`config.mk`:
```
export PLATFORM = asap7
export DESIGN_NAME = kamus_if_stage
export DESIGN_NICKNAME = d
export VERILOG_FILES = /design/src/rtl/kamus_if_stage.sv
export SDC_FILE = /design/constraint.sdc
export NUM_CORES = 1
export LEC_CHECK = 0
export BUFFER_PORTS_ARGS = -buffer_cell BUFx2_ASAP7_75t_R
export CAP_MARGIN = 20
export CORE_MARGIN = 0.75
export CORE_UTILIZATION = 50
export CORNER = TC
export CTS_BUF_LIST = BUFx4_ASAP7_75t_R BUFx8_ASAP7_75t_R
export DETAILED_ROUTE_END_ITERATION = 6
export PLACE_DENSITY = 0.75
export SLEW_MARGIN = 20
export SYNTH_ARGS = -nofsm -noshare
export SYNTH_HDL_FRONTEND = slang
export SYNTH_SLANG_ARGS = --single-unit
```
`constraint.sdc`:
```
# times in ps, capacitances in fF
create_clock -name clk_i -period 535 [get_ports clk_i]
set_input_delay 53.5 -clock clk_i [delete_from_list [all_inputs] [get_ports clk_i]]
set_output_delay 53.5 -clock clk_i [all_outputs]
set_load 0.5 [all_outputs]
```
`src/rtl/kamus_if_stage.sv`:
```
// kamus_if_stage: instruction fetch stage with req/gnt/rvalid memory port, in-order PC queue
// and a DEPTH-entry instruction FIFO toward the decoder; redirects flush and drain stale responses.
module kamus_if_stage #(
  parameter int                      PC_WIDTH = 32,
  parameter logic [PC_WIDTH-1:0]     RESET_PC = '0,
  parameter int                      DEPTH    = 2
) (
  input  logic                clk_i,
  input  logic                rst_ni,
  output logic                imem_req_o,
  output logic [PC_WIDTH-1:0] imem_addr_o,
  input  logic                imem_gnt_i,
  input  logic                imem_rvalid_i,
  input  logic [31:0]         imem_rdata_i,
  input  logic                redirect_i,
  input  logic [PC_WIDTH-1:0] redirect_pc_i,
  output logic                instr_valid_o,
  input  logic                instr_ready_i,
  output logic [31:0]         instr_o,
  output logic [PC_WIDTH-1:0] pc_o
);
  localparam int AW = $clog2(DEPTH);
  localparam int CW = $clog2(DEPTH + 1);
  localparam logic [31:0] NOP = 32'h0000_0013;

  typedef enum logic [1:0] {BOOT, FETCH, DRAIN} state_e;

  state_e                state_q, state_d;
  logic [PC_WIDTH-1:0]   pc_q, pc_d;
  logic [CW-1:0]         outst_q, outst_d, disc_q, disc_d, cnt_q, cnt_d;
  logic [AW-1:0]         wr_q, wr_d, rd_q, rd_d, pq_wr_q, pq_wr_d, pq_rd_q, pq_rd_d;
  logic [PC_WIDTH-1:0]   pq_q [DEPTH];
  logic [PC_WIDTH-1:0]   pq_d [DEPTH];
  logic [PC_WIDTH-1:0]   fp_q [DEPTH];
  logic [PC_WIDTH-1:0]   fp_d [DEPTH];
  logic [31:0]           fi_q [DEPTH];
  logic [31:0]           fi_d [DEPTH];
  logic [31:0]           last_instr_q, last_instr_d;
  logic [PC_WIDTH-1:0]   last_pc_q, last_pc_d;
  logic                  gnt_ok, rv, push, pop;

  function automatic logic [AW-1:0] inc(input logic [AW-1:0] p);
    return (p == AW'(DEPTH - 1)) ? '0 : p + AW'(1);
  endfunction

  always_comb begin
    state_d      = state_q;
    pc_d         = pc_q;
    disc_d       = disc_q;
    wr_d         = wr_q;
    rd_d         = rd_q;
    pq_wr_d      = pq_wr_q;
    pq_rd_d      = pq_rd_q;
    pq_d         = pq_q;
    fp_d         = fp_q;
    fi_d         = fi_q;
    last_instr_d = last_instr_q;
    last_pc_d    = last_pc_q;
    imem_req_o   = state_q == FETCH && ({1'b0, outst_q} + {1'b0, cnt_q} < (CW+1)'(DEPTH));
    gnt_ok       = imem_req_o & imem_gnt_i;
    rv           = imem_rvalid_i && outst_q != '0;
    push         = rv && disc_q == '0 && state_q == FETCH && !redirect_i;
    pop          = cnt_q != '0 && instr_ready_i && !redirect_i;
    outst_d      = outst_q + CW'(gnt_ok) - CW'(rv);
    cnt_d        = redirect_i ? '0 : cnt_q + CW'(push) - CW'(pop);
    if (gnt_ok) begin
      pq_d[pq_wr_q] = pc_q;
      pq_wr_d       = inc(pq_wr_q);
      pc_d          = pc_q + PC_WIDTH'(4);
    end
    if (rv) pq_rd_d = inc(pq_rd_q);
    if (rv && disc_q != '0) disc_d = disc_q - CW'(1);
    if (push) begin
      fi_d[wr_q] = imem_rdata_i;
      fp_d[wr_q] = pq_q[pq_rd_q];
      wr_d       = inc(wr_q);
    end
    if (pop) begin
      last_instr_d = fi_q[rd_q];
      last_pc_d    = fp_q[rd_q];
      rd_d         = inc(rd_q);
    end
    // A flush discards every request still in flight, including one granted this cycle
    if (redirect_i) begin
      pc_d = redirect_pc_i & ~PC_WIDTH'(3);
      wr_d = '0;
      rd_d = '0;
      if (state_q == FETCH) disc_d = outst_d;
    end
    state_d = state_q == BOOT  ? FETCH :
              state_q == DRAIN ? (disc_d == '0 ? FETCH : DRAIN) :
              (redirect_i && outst_d != '0) ? DRAIN : FETCH;
  end

  always_ff @(posedge clk_i or negedge rst_ni) begin
    if (!rst_ni) begin
      state_q      <= BOOT;
      pc_q         <= RESET_PC;
      outst_q      <= '0;
      disc_q       <= '0;
      cnt_q        <= '0;
      wr_q         <= '0;
      rd_q         <= '0;
      pq_wr_q      <= '0;
      pq_rd_q      <= '0;
      pq_q         <= '{default: '0};
      fp_q         <= '{default: '0};
      fi_q         <= '{default: '0};
      last_instr_q <= NOP;
      last_pc_q    <= RESET_PC;
    end else begin
      state_q      <= state_d;
      pc_q         <= pc_d;
      outst_q      <= outst_d;
      disc_q       <= disc_d;
      cnt_q        <= cnt_d;
      wr_q         <= wr_d;
      rd_q         <= rd_d;
      pq_wr_q      <= pq_wr_d;
      pq_rd_q      <= pq_rd_d;
      pq_q         <= pq_d;
      fp_q         <= fp_d;
      fi_q         <= fi_d;
      last_instr_q <= last_instr_d;
      last_pc_q    <= last_pc_d;
    end
  end

  assign imem_addr_o   = pc_q;
  assign instr_valid_o = cnt_q != '0;
  assign instr_o       = instr_valid_o ? fi_q[rd_q] : last_instr_q;
  assign pc_o          = instr_valid_o ? fp_q[rd_q] : last_pc_q;

  a_no_orphan_rvalid: assert property (@(posedge clk_i) disable iff (!rst_ni)
    imem_rvalid_i |-> outst_q != '0);
endmodule
```
---- Yosys cells after proc, flatten, opt, wreduce, memory -nomap -nowiden ----
Index checks and enable logic that the tools add are counted.
Widths: inputs -> output; s select.
word-level totals
  memories ................................ 0
  latch bits .............................. 0
  register bits after elaboration ......... 300
  bits in writable memories ............... 0
  bits in read-only memories .............. 0
operators by class
  $mul .................................... 0
  bitwise operators ....................... 5
  $add $sub $neg .......................... 11
  divide/modulo/power cells ............... 0
  shift-type cells ........................ 0
  $lt $le $gt $ge ......................... 7
  reductions and logical operators ........ 22
  equality and inequality tests ........... 2
  mux-type cells .......................... 36
operators with widths
  kind                   number
  $mux 32                15
  $bwmux 64              3
  $demux 32 s1           2
  $add 32x3->32 const B  1
  $mux 2                 8
  $reduce_bool 2->1      7
  $logic_and 1x1->1      11
  $ge 2x2->1 const B     4
  $mux 1                 8
  $not 1->2              4
  $logic_not 2->1        3
  $add 1x1->1 const B    4
  $add 2x1->2            2
  $lt 2x1->1 const B     2
  $sub 2x1->2            2
  $add 2x2->3            1
  $lt 3x2->1 const B     1
  $eq 2x1->1 const B     1
  $eq 2x2->1 const B     1
  $sub 2x1->2 const B    1
  $and 1x1->1            1
  $logic_not 1->1        1

---- Logic depth before layout (Yosys ltp) ----
Gate-level depths: netlist of the first run.
  depth after elaboration ................. 12
  gate-level depth with buffers ........... 8

---- Worst setup path before layout of the first run ----
No wires, ideal clock.
  path type ............................... register to register
  start ................................... register cnt_q[1]
  end ..................................... register pq_q[10] in the netlist's numbering
  stages on the path, launching flop included .. 8
  data required time ...................... 516.0 ps
  arrival ................................. 263.2 ps
  slack ................................... 252.8 ps
  cells stage by stage .................... DFFASRHQNx1 OA211x2 AND4x1 BUFx6f BUFx6f NAND2x1 BUFx2 OA21x2
on the way
  longest elaborated chain between the ends .. 4
ends and longest elaborated chain
  what                    line  source
  start, declared         30    logic [CW-1:0] outst_q, outst_d, disc_q, disc_d, cnt_q, cnt_d;
  start signal, assigned  116   cnt_q <= cnt_d;
  $add 2x2->3             59    imem_req_o = state_q == FETCH && ({1'b0, outst_q} + {1'b0, cnt_q} < (CW+1)'(DEPTH));
  $lt 3x2->1              59
  $logic_and 1x1->1       59
  $and 1x1->1             60    gnt_ok = imem_req_o & imem_gnt_i;
  end signal, assigned    121   pq_q <= pq_d;
  end, declared           32    logic [PC_WIDTH-1:0] pq_q [DEPTH];
No other way between the ends.
A chain may end at the register's enable or synchronous reset.

---- Worst setup path in the final report of the first run ----
  start ................................... register rd_q
  end ..................................... output port pc_o[10]
on the way
  longest elaborated chain between the ends .. 5
ends and longest elaborated chain
  what                                         line  source
  start, declared                              31    logic [AW-1:0] wr_q, wr_d, rd_q, rd_d, pq_wr_q, pq_wr_d, pq_rd_q, pq_rd_d;
  start signal, assigned                       118   rd_q <= rd_d;
  $not 1->2 (implied by the code)              132   assign pc_o = instr_valid_o ? fp_q[rd_q] : last_pc_q;
  $mux 32 (implied by the code) (3 in series)  132
  $mux 32                                      132
  end, declared                                20    output logic [PC_WIDTH-1:0] pc_o
No other way between the ends. The select of a mux whose other input is x is not followed.

==> results.yml, run 1 <==
final_layout:
  antenna_cells: 0
  layout_commonest_cell: "AO21x1"
  final_layout_size_suffix_gt1_share_pct: 28.8
  nFillCells: 2184
  layout_common_cells: "AO21x1 (296), DFFASRHQNx1 (288), TIEHIx1 (288)"
  instances_no_fill: 2237
  num-nets-final: 2129
  synthToLayoutAreaGrowth_pct: 18.9
timing:
  tightest_slew_ps: 235
  hold_slack_ps: 7.97
  hold_viol: 0
  clock.fmax_ghz: 2.18
  relSlewSlack_pct: 26.6
  setup_viol: 0
  fin_skew_ps: 7.01
  final.min_clock_period_ps: 459
  finalSetupTns_ps: 0
  maxSlewViolCount: 0
  min_period_over_period_pct: 85.8
  rsz0062_at_grt: "no"
routing:
  dr.pass1.iters: 4
  viasPerCell: 6.69
  wl_m4_um: 464
  vias: 15000
  drtIter0Drc: 325
  ant_nets: 0
  routedWlPerCell_um: 1.82
  route.detailed.drc: 0
  wl_m3_mm: 1.93
  routed_wl_mm: 4.08
  routedLengthm2_mm: 1.59
setup_path:
  r2r_start: "cnt_q[1]"
  start_kind: "flop"
  critical_path_arrival_ps: 406
  cp-end-kind: "primary output"
  worstSetupPathDepth: 5
  reg2reg_slack_ps: 113
  worst_ep_required_time_ps: 482
  crit_path_max_incr_delay_ps: 120
  r2r_cells: 6
  crit_start: "rd_q"
  crit_buf_inv: 2
  r2r_end: "pq_q[11]"
  crit_type: "reg -> out"
  crit_family: "flip-flops"
  slowest_stage: "DFFASRHQNx1"
  path_cells: "BUFx10 > NAND2x1 > OA21x2 > AO21x1 > BUFx2"
  worstSetupEndpoint: "pc_o[10]"
  cp_max_fo: 46
synthesis:
  ys_seq_area_share_pct: 49.9
  avgSynthCellArea_um2: 0.143
  yosys_warnings: 1
  netlist_instances: 1533
  ys_ff_latch: 288
  synth.distinct_cells: 40
  netlist_area_um2: 219
run_status:
  status: "finished clean"
pwr:
  clock_power_share_pct: 16.9
  power_density_nw_per_um2: 12500
  p_sw_uw: 1090
  p_int_uw: 2170
  seq_power_share_pct: 38.9
  combPwrFrac_pct: 44.2
  ir_worst_vdd_mv: 4.73
  switching_share_pct: 33.4
  p_leak_uw: 0.167
min_path:
  holdPathStages: 4
  hold_class: "in -> reg"
clock_network:
  cts_tree: "done"
  postCtsSetupRepairBufs: 0
  numCtsBuffers: 37
  clock-sinks: 288
  htreeDepth: 2
  clockBufferDepth: 3
  clkTransAtPathRegs_ps: 15
  clk_latency_ps: 99
  root_buffer: "BUFx4"
die:
  io_pins: 168
  fp.dieArea_um2: 503
  die_w_um: 22.4
  start_util_pct: 50.4
  core_area_um2: 434
  dieHeight_um: 22.4
  fp-row-count: 77
global_route:
  grt_usage_pct: 9.85
  grt_max_degree: 125
  grt-ovfl-total: 0
  grt_pass1_vias: 13600
  grt_pass1_wl_mm: 6.71
place:
  dp_hpwl_mm: 2.68
  port-buffer-count: 161
  dp_cells: 2053
  place_congestion: 0.528
run:
  drv_cap: 0
==> cell type report <==
class,instances,area [um^2],area share (%)
repair buffers,304,23.4,8.99
tie cells,292,12.8,4.91
inverters,141,6.17,2.37
clock buffers,58,9.20,3.53
flip-flops and latches,288,109,41.9
clock inverters,5,0.306,0.118
well taps,154,4.49,1.73
multi-input cells,995,94.8,36.4
==> stage by stage <==
stage	util (%)	setup WS, ps	total power [uW]	area [um^2]
2_1_floorplan	-	253	2470	232
3_3_place_gp	55.7	134	2690	242
3_5_place_dp	55.7	130	2710	242
4_1_cts	59.8	86.0	3280	260
5_1_grt	59.9	56.7	3390	260
6_report	59.9	75.9	3260	260
==> logic make-up after synthesis <==
logic type | Yosys count | share of synthesized area, %
compound gates | 491 | 21.6
xor+xnor | 21 | 1.58
buf+inv | 248 | 6.79
flops | 288 | 49.9
other cells | 2 | 0.0400
simple gates | 483 | 20.2
==> tightest hold or removal path: cells and delay by family <==
kind / cells / cell delay, ps
and+or+nand+nor: 1 / 18
buffers and inverters: 2 / 32
AOI/OAI and AO/OA: 1 / 17
==> sequential cells by signal (all words and copies together), names as in the netlist <==
register	flops
cnt_q	2
disc_q	2
fi_q	64
fp_q	60
imem_addr_o	30
last_instr_q	32
last_pc_q	30
outst_q	2
pq_q	60
pq_rd_q	1
pq_wr_q	1
rd_q	1
state_q	2
wr_q	1
==> what timing repair did <==
item / CTS / global route
hold buffers: 116 / 5
gates resized for setup: 0 / 0
setup endpoints to repair: 0 / 0
endpoints found under the hold margin: 195 / 5
==> worst min-delay path by stage <==
stage,from,to,slack (ps)
6_report,redirect_pc_i[23],imem_addr_o[23],8
5_1_grt,redirect_pc_i[19],imem_addr_o[19],0.3
4_1_cts,redirect_pc_i[2],imem_addr_o[2],2
3_5_place_dp,state_q[0],state_q[0],63
3_3_place_gp,state_q[0],state_q[0],61
2_1_floorplan,rst_ni,last_instr_q[0],27
==> power groups by stage <==
stage / Combinational, uW / Clock [uW] / Sequential [uW]
global placement: 1410 / 0 / 1280
floorplan: 1210 / 0 / 1250
detailed placement: 1430 / 0 / 1280
global route: 1530 / 582 / 1290
CTS: 1450 / 559 / 1270
finish: 1440 / 552 / 1270
==> Yosys cell counts (all sizes together) <==
master     instances  area, um^2
AO221              1       0.146
OR5                7       0.831
OAI21              8       0.933
OA21             156        15.9
OR4                7       0.714
AO22               4       0.554
NAND3              4       0.642
AOI21              5       0.583
INV              141        6.17
NOR3               4       0.773
NOR2             260        22.8
AO21             304        26.7
TIELO              1      0.0437
TIEHI              1      0.0437
DFFASRHQN        288         109
OA211              5       0.583
AND2              27        2.36
NAND2            134        11.8
AND4               9       0.933
AOI211             2       0.350
XNOR2             20        3.30
XOR2               1       0.160
AO31               6        1.40
OR2                5       0.437
AND3              13        1.25
OR3                9       0.787
BUF              107        8.70
AND5               4       0.816
==> layer usage <==
layer  vias to the layer above  share of wire [%]  global-route usage, %
M7                           -                  0                      0
M6                           0                  0                      0
M5                           0                2.1                   1.69
M4                         116                 11                   3.12
M3                         879                 47                   19.1
M2                        8235                 39                   24.7
M1                        5726                  -                      -
Power figures use the tool's default switching activity.
==> run 2, diff against run 1 <==
ABC_AREA = 1   (was unset)
==> run 2 against run 1 <==
Effect of this change: power is 0.55% lower; non-clock buffer count is 9 lower; critical path depth stayed put; die area is 0.55% lower; critical path type unchanged; first-iteration DRC count is 1.8% lower; via count is 1.1% lower; sequential share of layout area is 0.26 points higher; critical endpoint is now instr_o[9]; area after synthesis is 0.60% lower; maximum frequency is 2.2% higher; cell area is 0.62% lower; combinational power hardly changed.
==> results.yml, run 2 <==
global_route:
  grt-ovfl-total: 0
  grt_usage_pct: 9.92
  grt_pass1_wl_mm: 6.73
  grt_max_degree: 121
  grt_pass1_vias: 13900
synthesis:
  synthTopCellsByCount: "AO21x1 (361), NOR2x1 (303), DFFASRHQNx1 (288)"
  synthSimpleGateAreaFrac_pct: 20.5
  synth.most_common_cell: "AO21x1"
  ys_seq_area_share_pct: 50.2
  synth_xor_area_share_pct: 1.55
  synth_compound_area_share_pct: 20.8
  netlist_instances: 1542
  synth-adder-area-share_pct: 0
  synth.area.top_cells: "DFFASRHQNx1 (50%), AO21x1 (15%), NOR2x1 (12%)"
  netlist_area_um2: 218
  synthArstFlopShare_pct: 100
  synth_top_area_share_pct: 50.2
  ys.flop_type: "DFFASRHQNx1"
  avgSynthCellArea_um2: 0.141
  yosys_warnings: 1
  synth.distinct_cells: 37
  synth_area_leader_cell: "DFFASRHQNx1"
  synth_comb_area_leader: "compound AO/OA/AOI/OAI gates"
  ys_ff_latch: 288
routing:
  viasPerCell: 6.59
  routed_wl_mm: 4.08
  routedWlPerCell_um: 1.82
  dr.pass1.iters: 4
  route.detailed.drc: 0
  drtIter0Drc: 319
  ant_nets: 0
  vias: 14800
setup_path:
  crit_buf_inv: 2
  crit_family: "flip-flops"
  critical_path_arrival_ps: 396
  r2r_cells: 7
  cp_max_fo: 120
  r2r_start: "state_q[1]"
  worstSetupEndpoint: "instr_o[9]"
  path_cells: "AND2x2 > BUFx10 > NAND2x1 > OA21x2 > BUFx2"
  start_kind: "flop"
  cp-end-kind: "primary output"
  slowest_stage: "DFFASRHQNx1"
  reg2reg_slack_ps: 136
  worst_ep_required_time_ps: 482
  crit_path_max_incr_delay_ps: 83
  r2r_end: "imem_addr_o[2]"
  crit_type: "reg -> out"
  worstSetupPathDepth: 5
  crit_start: "cnt_q[1]"
run:
  drv_cap: 0
die:
  core_area_um2: 433
  start_util_pct: 50.2
  io_pins: 168
  die_w_um: 22.4
  fp-row-count: 77
  fp.dieArea_um2: 500
  dieHeight_um: 22.4
timing:
  relSlewSlack_pct: 28.5
  min_period_over_period_pct: 84.0
  setup_viol: 0
  finalSetupTns_ps: 0
  maxSlewViolCount: 0
  clock.fmax_ghz: 2.23
  final.min_clock_period_ps: 449
  tightest_slew_ps: 229
  fin_skew_ps: 8.00
  hold_viol: 0
  rsz0062_at_grt: "no"
final_layout:
  multi_input_area_um2: 93.2
  num-nets-final: 2134
  fin_util_pct: 59.7
  regMostFlops: "fi_q"
  largestRegisters: "fi_q (64), fp_q (60), pq_q (60)"
  antenna_cells: 0
  nFillCells: 2211
  seq_area_um2: 109
  layout_common_cells: "AO21x1 (361), NOR2x1 (303), DFFASRHQNx1 (288), TIEHIx1 (288), BUFx2 (274)"
  layout_commonest_cell: "AO21x1"
  synthToLayoutAreaGrowth_pct: 18.9
  largest_reg_flops: 64
  final_layout_size_suffix_gt1_share_pct: 26.4
run_status:
  status: "finished clean"
clock_network:
  cts_tree: "done"
  clk_latency_ps: 98
  numCtsBuffers: 36
  clkTransAtPathRegs_ps: 14
  root_buffer: "BUFx4"
  clockBufferDepth: 3
  htreeDepth: 2
  clock-sinks: 288
  postCtsSetupRepairBufs: 0
pwr:
  clock_power_share_pct: 16.8
  power_density_nw_per_um2: 12500
  p_sw_uw: 1080
  ir_worst_vdd_mv: 4.80
  p_int_uw: 2160
  p_leak_uw: 0.162
  seq_power_share_pct: 38.6
  switching_share_pct: 33.4
  combPwrFrac_pct: 44.6
place:
  place_congestion: 0.535
  port-buffer-count: 161
  dp_hpwl_mm: 2.63
min_path:
  hold_class: "in -> reg"
-- run 2: cells by family (layout without fill, tap and decap cells) --
family,after synthesis,count (layout)
and+or+nand+nor,497,497
other,2,292
AOI/OAI and AO/OA,484,484
buffers and inverters,250,508
DFF,288,288
xor gates and xnor gates,21,21
-- run 2: what timing repair did --
action | 4_1_cts | 5_1_grt
gates resized for setup | 0 | 0
hold buffers | 111 | 3
hold endpoints to repair | 176 | 27
-- run 2: tightest hold or removal path, cell delays in order --
cell and delay [ps]:
BUFx2 17, OAI21x1 16, XOR2x2 30
-- run 2: per-layer routing --
metal / track usage [%] / wire (um)
M4: 2.84 / 446
M3: 19.6 / 1950
M5: 1.88 / 101
M6: 0 / 0
M2: 24.6 / 1590
M7: 0 / 0
-- run 2: how the worst min path moves through the flow --
| stage | from | endpoint | slack, ps | cells past startpoint |
|---|---|---|---|---|
| after global routing | redirect_pc_i[12] | imem_addr_o[12] | 1 | 4 |
| final | imem_rvalid_i | pq_rd_q | 8 | 3 |
| after CTS | redirect_pc_i[20] | imem_addr_o[20] | 3 | 4 |
| after global placement | imem_addr_o[28] | imem_addr_o[28] | 73 | 2 |
| after floorplan | rst_ni | last_instr_q[0] | 27 | 0 |
| after detailed placement | imem_addr_o[28] | imem_addr_o[28] | 73 | 2 |
-- run 2: through the flow --
step,power [uW],hold WS (ps),cell area (um^2),cells,setup WS [ps]
after floorplan,2440,26.8,230,1832,234
after global placement,2680,72.6,241,2065,141
after detailed placement,2700,73.5,241,2065,141
after CTS,3260,2.83,258,2240,94.7
after global routing,3380,0.988,259,2244,67.0
final,3240,7.86,259,2244,85.7
-- run 2: final cells by class --
class	instances	area share (%)
tie	292	4.94
sequential	288	42.2
tap	154	1.74
timing repair buffer	295	8.85
inverter	149	2.60
clock inverter	4	0.101
clock buffer	60	3.52
multi-input combinational	1002	36.0
-- run 2: power by group through the flow --
stage / Combinational (uW) / Sequential, uW / Clock [uW]
global route: 1530 / 1270 / 576
CTS: 1450 / 1250 / 552
finish: 1450 / 1250 / 545
detailed placement: 1430 / 1260 / 0
global placement: 1420 / 1260 / 0
floorplan: 1200 / 1240 / 0
==> run 3, diff against run 2 <==
clock period = 460 ps   (was 535 ps; I/O delays follow)
==> run 3 against run 2 <==
Effect of this change: power increased by 17%; core utilization increased by 1.4 points; combinational power up 19%; count of clock-buffer cells in the layout down 4; sequential cell count unchanged; non-clock buffer count rose by 80; critical path type is now reg -> reg.
==> results.yml, run 3 (synthesis results as in run 2) <==
pwr:
  switching_share_pct: 33.8
  clock_power_share_pct: 16.5
  p_sw_uw: 1280
  finalPower_uw: 3800
  p_int_uw: 2520
  p_leak_uw: 0.168
  power_density_nw_per_um2: 14400
  ir_worst_vdd_mv: 6.18
  seq_power_share_pct: 38.3
  combPwrFrac_pct: 45.2
setup_path:
  r2r_cells: 9
  r2r_end: "fi_q[40]"
  crit_buf_inv: 3
  r2r_start: "outst_q[0]"
  crit_path_max_incr_delay_ps: 80
  critical_path_arrival_ps: 528
  path_cells: "INVx2 > OAI21x1 > NOR2x2 > AND3x4 > AND3x1 > BUFx10 > NOR2x1 > AO21x1 > BUFx2"
  slowest_stage: "DFFASRHQNx1"
  reg2reg_slack_ps: 21
  start_kind: "flop"
  crit_family: "simple AND/OR/NAND/NOR gates"
  crit_type: "reg -> reg"
  cp-end-kind: "flop"
  cp_max_fo: 125
  worst_ep_required_time_ps: 549
min_path:
  hold_path_end: "fi_q[51]"
  hold_class: "in -> reg"
  min_from: "imem_rdata_i[19]"
  holdPathStages: 4
place:
  port-buffer-count: 161
  placed_area_um2: 241
  place_congestion: 0.539
  dp_hpwl_mm: 2.64
final_layout:
  regMostFlops: "fi_q"
  antenna_cells: 0
  final_layout_size_suffix_gt1_share_pct: 29.2
  largestRegisters: "fi_q (64), fp_q (60), pq_q (60)"
  synthToLayoutAreaGrowth_pct: 21.6
  largest_reg_flops: 64
  layout_commonest_cell: "AO21x1"
  fin_area_um2: 265
  num-nets-final: 2215
  layout_common_cells: "AO21x1 (361), BUFx2 (347), NOR2x1 (303)"
timing:
  rsz0062_at_grt: "no"
  fin_skew_ps: 8.51
  hold_viol: 0
  min_period_over_period_pct: 95.4
  final.min_clock_period_ps: 439
  finalSetupTns_ps: 0
  setup_viol: 0
  tightest_slew_ps: 269
  hold_slack_ps: 7.07
  relSlewSlack_pct: 16.0
  maxSlewViolCount: 0
  clock.fmax_ghz: 2.28
die:
  io_pins: 168
  die_w_um: 22.4
  core_area_um2: 433
  start_util_pct: 50.2
  dieHeight_um: 22.4
  fp-row-count: 77
  fp.dieArea_um2: 500
global_route:
  grt_max_degree: 126
  grt-ovfl-total: 0
  grt_pass1_wl_mm: 6.90
  grt_pass1_vias: 14000
  grt_usage_pct: 10.2
routing:
  route.detailed.drc: 0
  dr.pass1.iters: 4
  viasPerCell: 6.54
  ant_nets: 0
  drtIter0Drc: 327
  vias: 15200
  routedWlPerCell_um: 1.82
  routed_wl_mm: 4.24
clock_network:
  numCtsBuffers: 37
  clk_latency_ps: 99
  clockBufferDepth: 3
  root_buffer: "BUFx4"
  cts_tree: "done"
  clkTransAtPathRegs_ps: 15
  clock-sinks: 288
  htreeDepth: 2
run:
  drv_cap: 0
run_status:
  status: "finished clean"
[run 3: changes by cell type in the layout (fill, tap and decap cells not counted), sizes merged]
cell | before | now
INV | 153 | 157
CKINVDC | 0 | 1
BUF | 355 | 431
[run 3: metal layers]
layer  routed length [um]  vias to the layer above  global-route usage, %  part of all wire [%]
M3                   2060                      857                   20.4                    49
M2                   1620                     8373                   25.1                    38
M7                      0                        -                      0                     0
M1                      -                     5866                      -                     -
M5                     95                        0                   1.87                   2.2
M6                      0                        0                      0                     0
M4                    463                      118                   2.82                    11
[run 3: through the flow]
step,util [%],setup slack [ps],std cells
CTS,60.7,34.1,2302
global route,61.1,6.98,2325
detailed placement,55.6,104,2070
floorplan,-,159,1832
global placement,55.6,112,2070
finish,61.1,21.0,2325
[run 3: power by group through the flow]
stage | registers [uW] | logic (uW) | clock network, uW
6_report | 1460 | 1720 | 629
3_5_place_dp | 1470 | 1670 | 0
5_1_grt | 1480 | 1820 | 661
4_1_cts | 1460 | 1720 | 635
3_3_place_gp | 1470 | 1650 | 0
2_1_floorplan | 1450 | 1390 | 0
[run 3: cell type report]
type	instances	area, um^2
clock buffer	56	8.63
clock inverter	9	0.860
fill	2167	169
inverter	149	6.74
multi-input combinational	1002	93.2
sequential	288	109
tap	154	4.49
tie	292	12.8
timing repair buffer	375	28.7
[run 3: how the worst max path moves through the flow]
stage          slack (ps)       start  depth (start not counted)             end
3_3_place_gp          112  outst_q[0]                          8        fi_q[41]
2_1_floorplan         159  state_q[1]                          9  imem_addr_o[3]
4_1_cts                34        rd_q                          6         pc_o[5]
6_report               21  outst_q[0]                          9        fi_q[40]
3_5_place_dp          104  outst_q[0]                          8        fi_q[39]
5_1_grt                 7    cnt_q[0]                          5      instr_o[0]
[run 3: repair_timing]
action | in CTS | in global routing
hold buffers | 167 | 21
setup buffers | 0 | 2
setup endpoints to repair | 0 | 8
hold endpoints to repair | 176 | 34
[run 3: worst register-to-register path, stage delays in order, from the launching register on]
cell,delay (ps)
DFFASRHQNx1,80
INVx2,20
OAI21x1,31
NOR2x2,23
AND3x4,34
AND3x1,29
BUFx10,49
NOR2x1,114
AO21x1,29
BUFx2,21
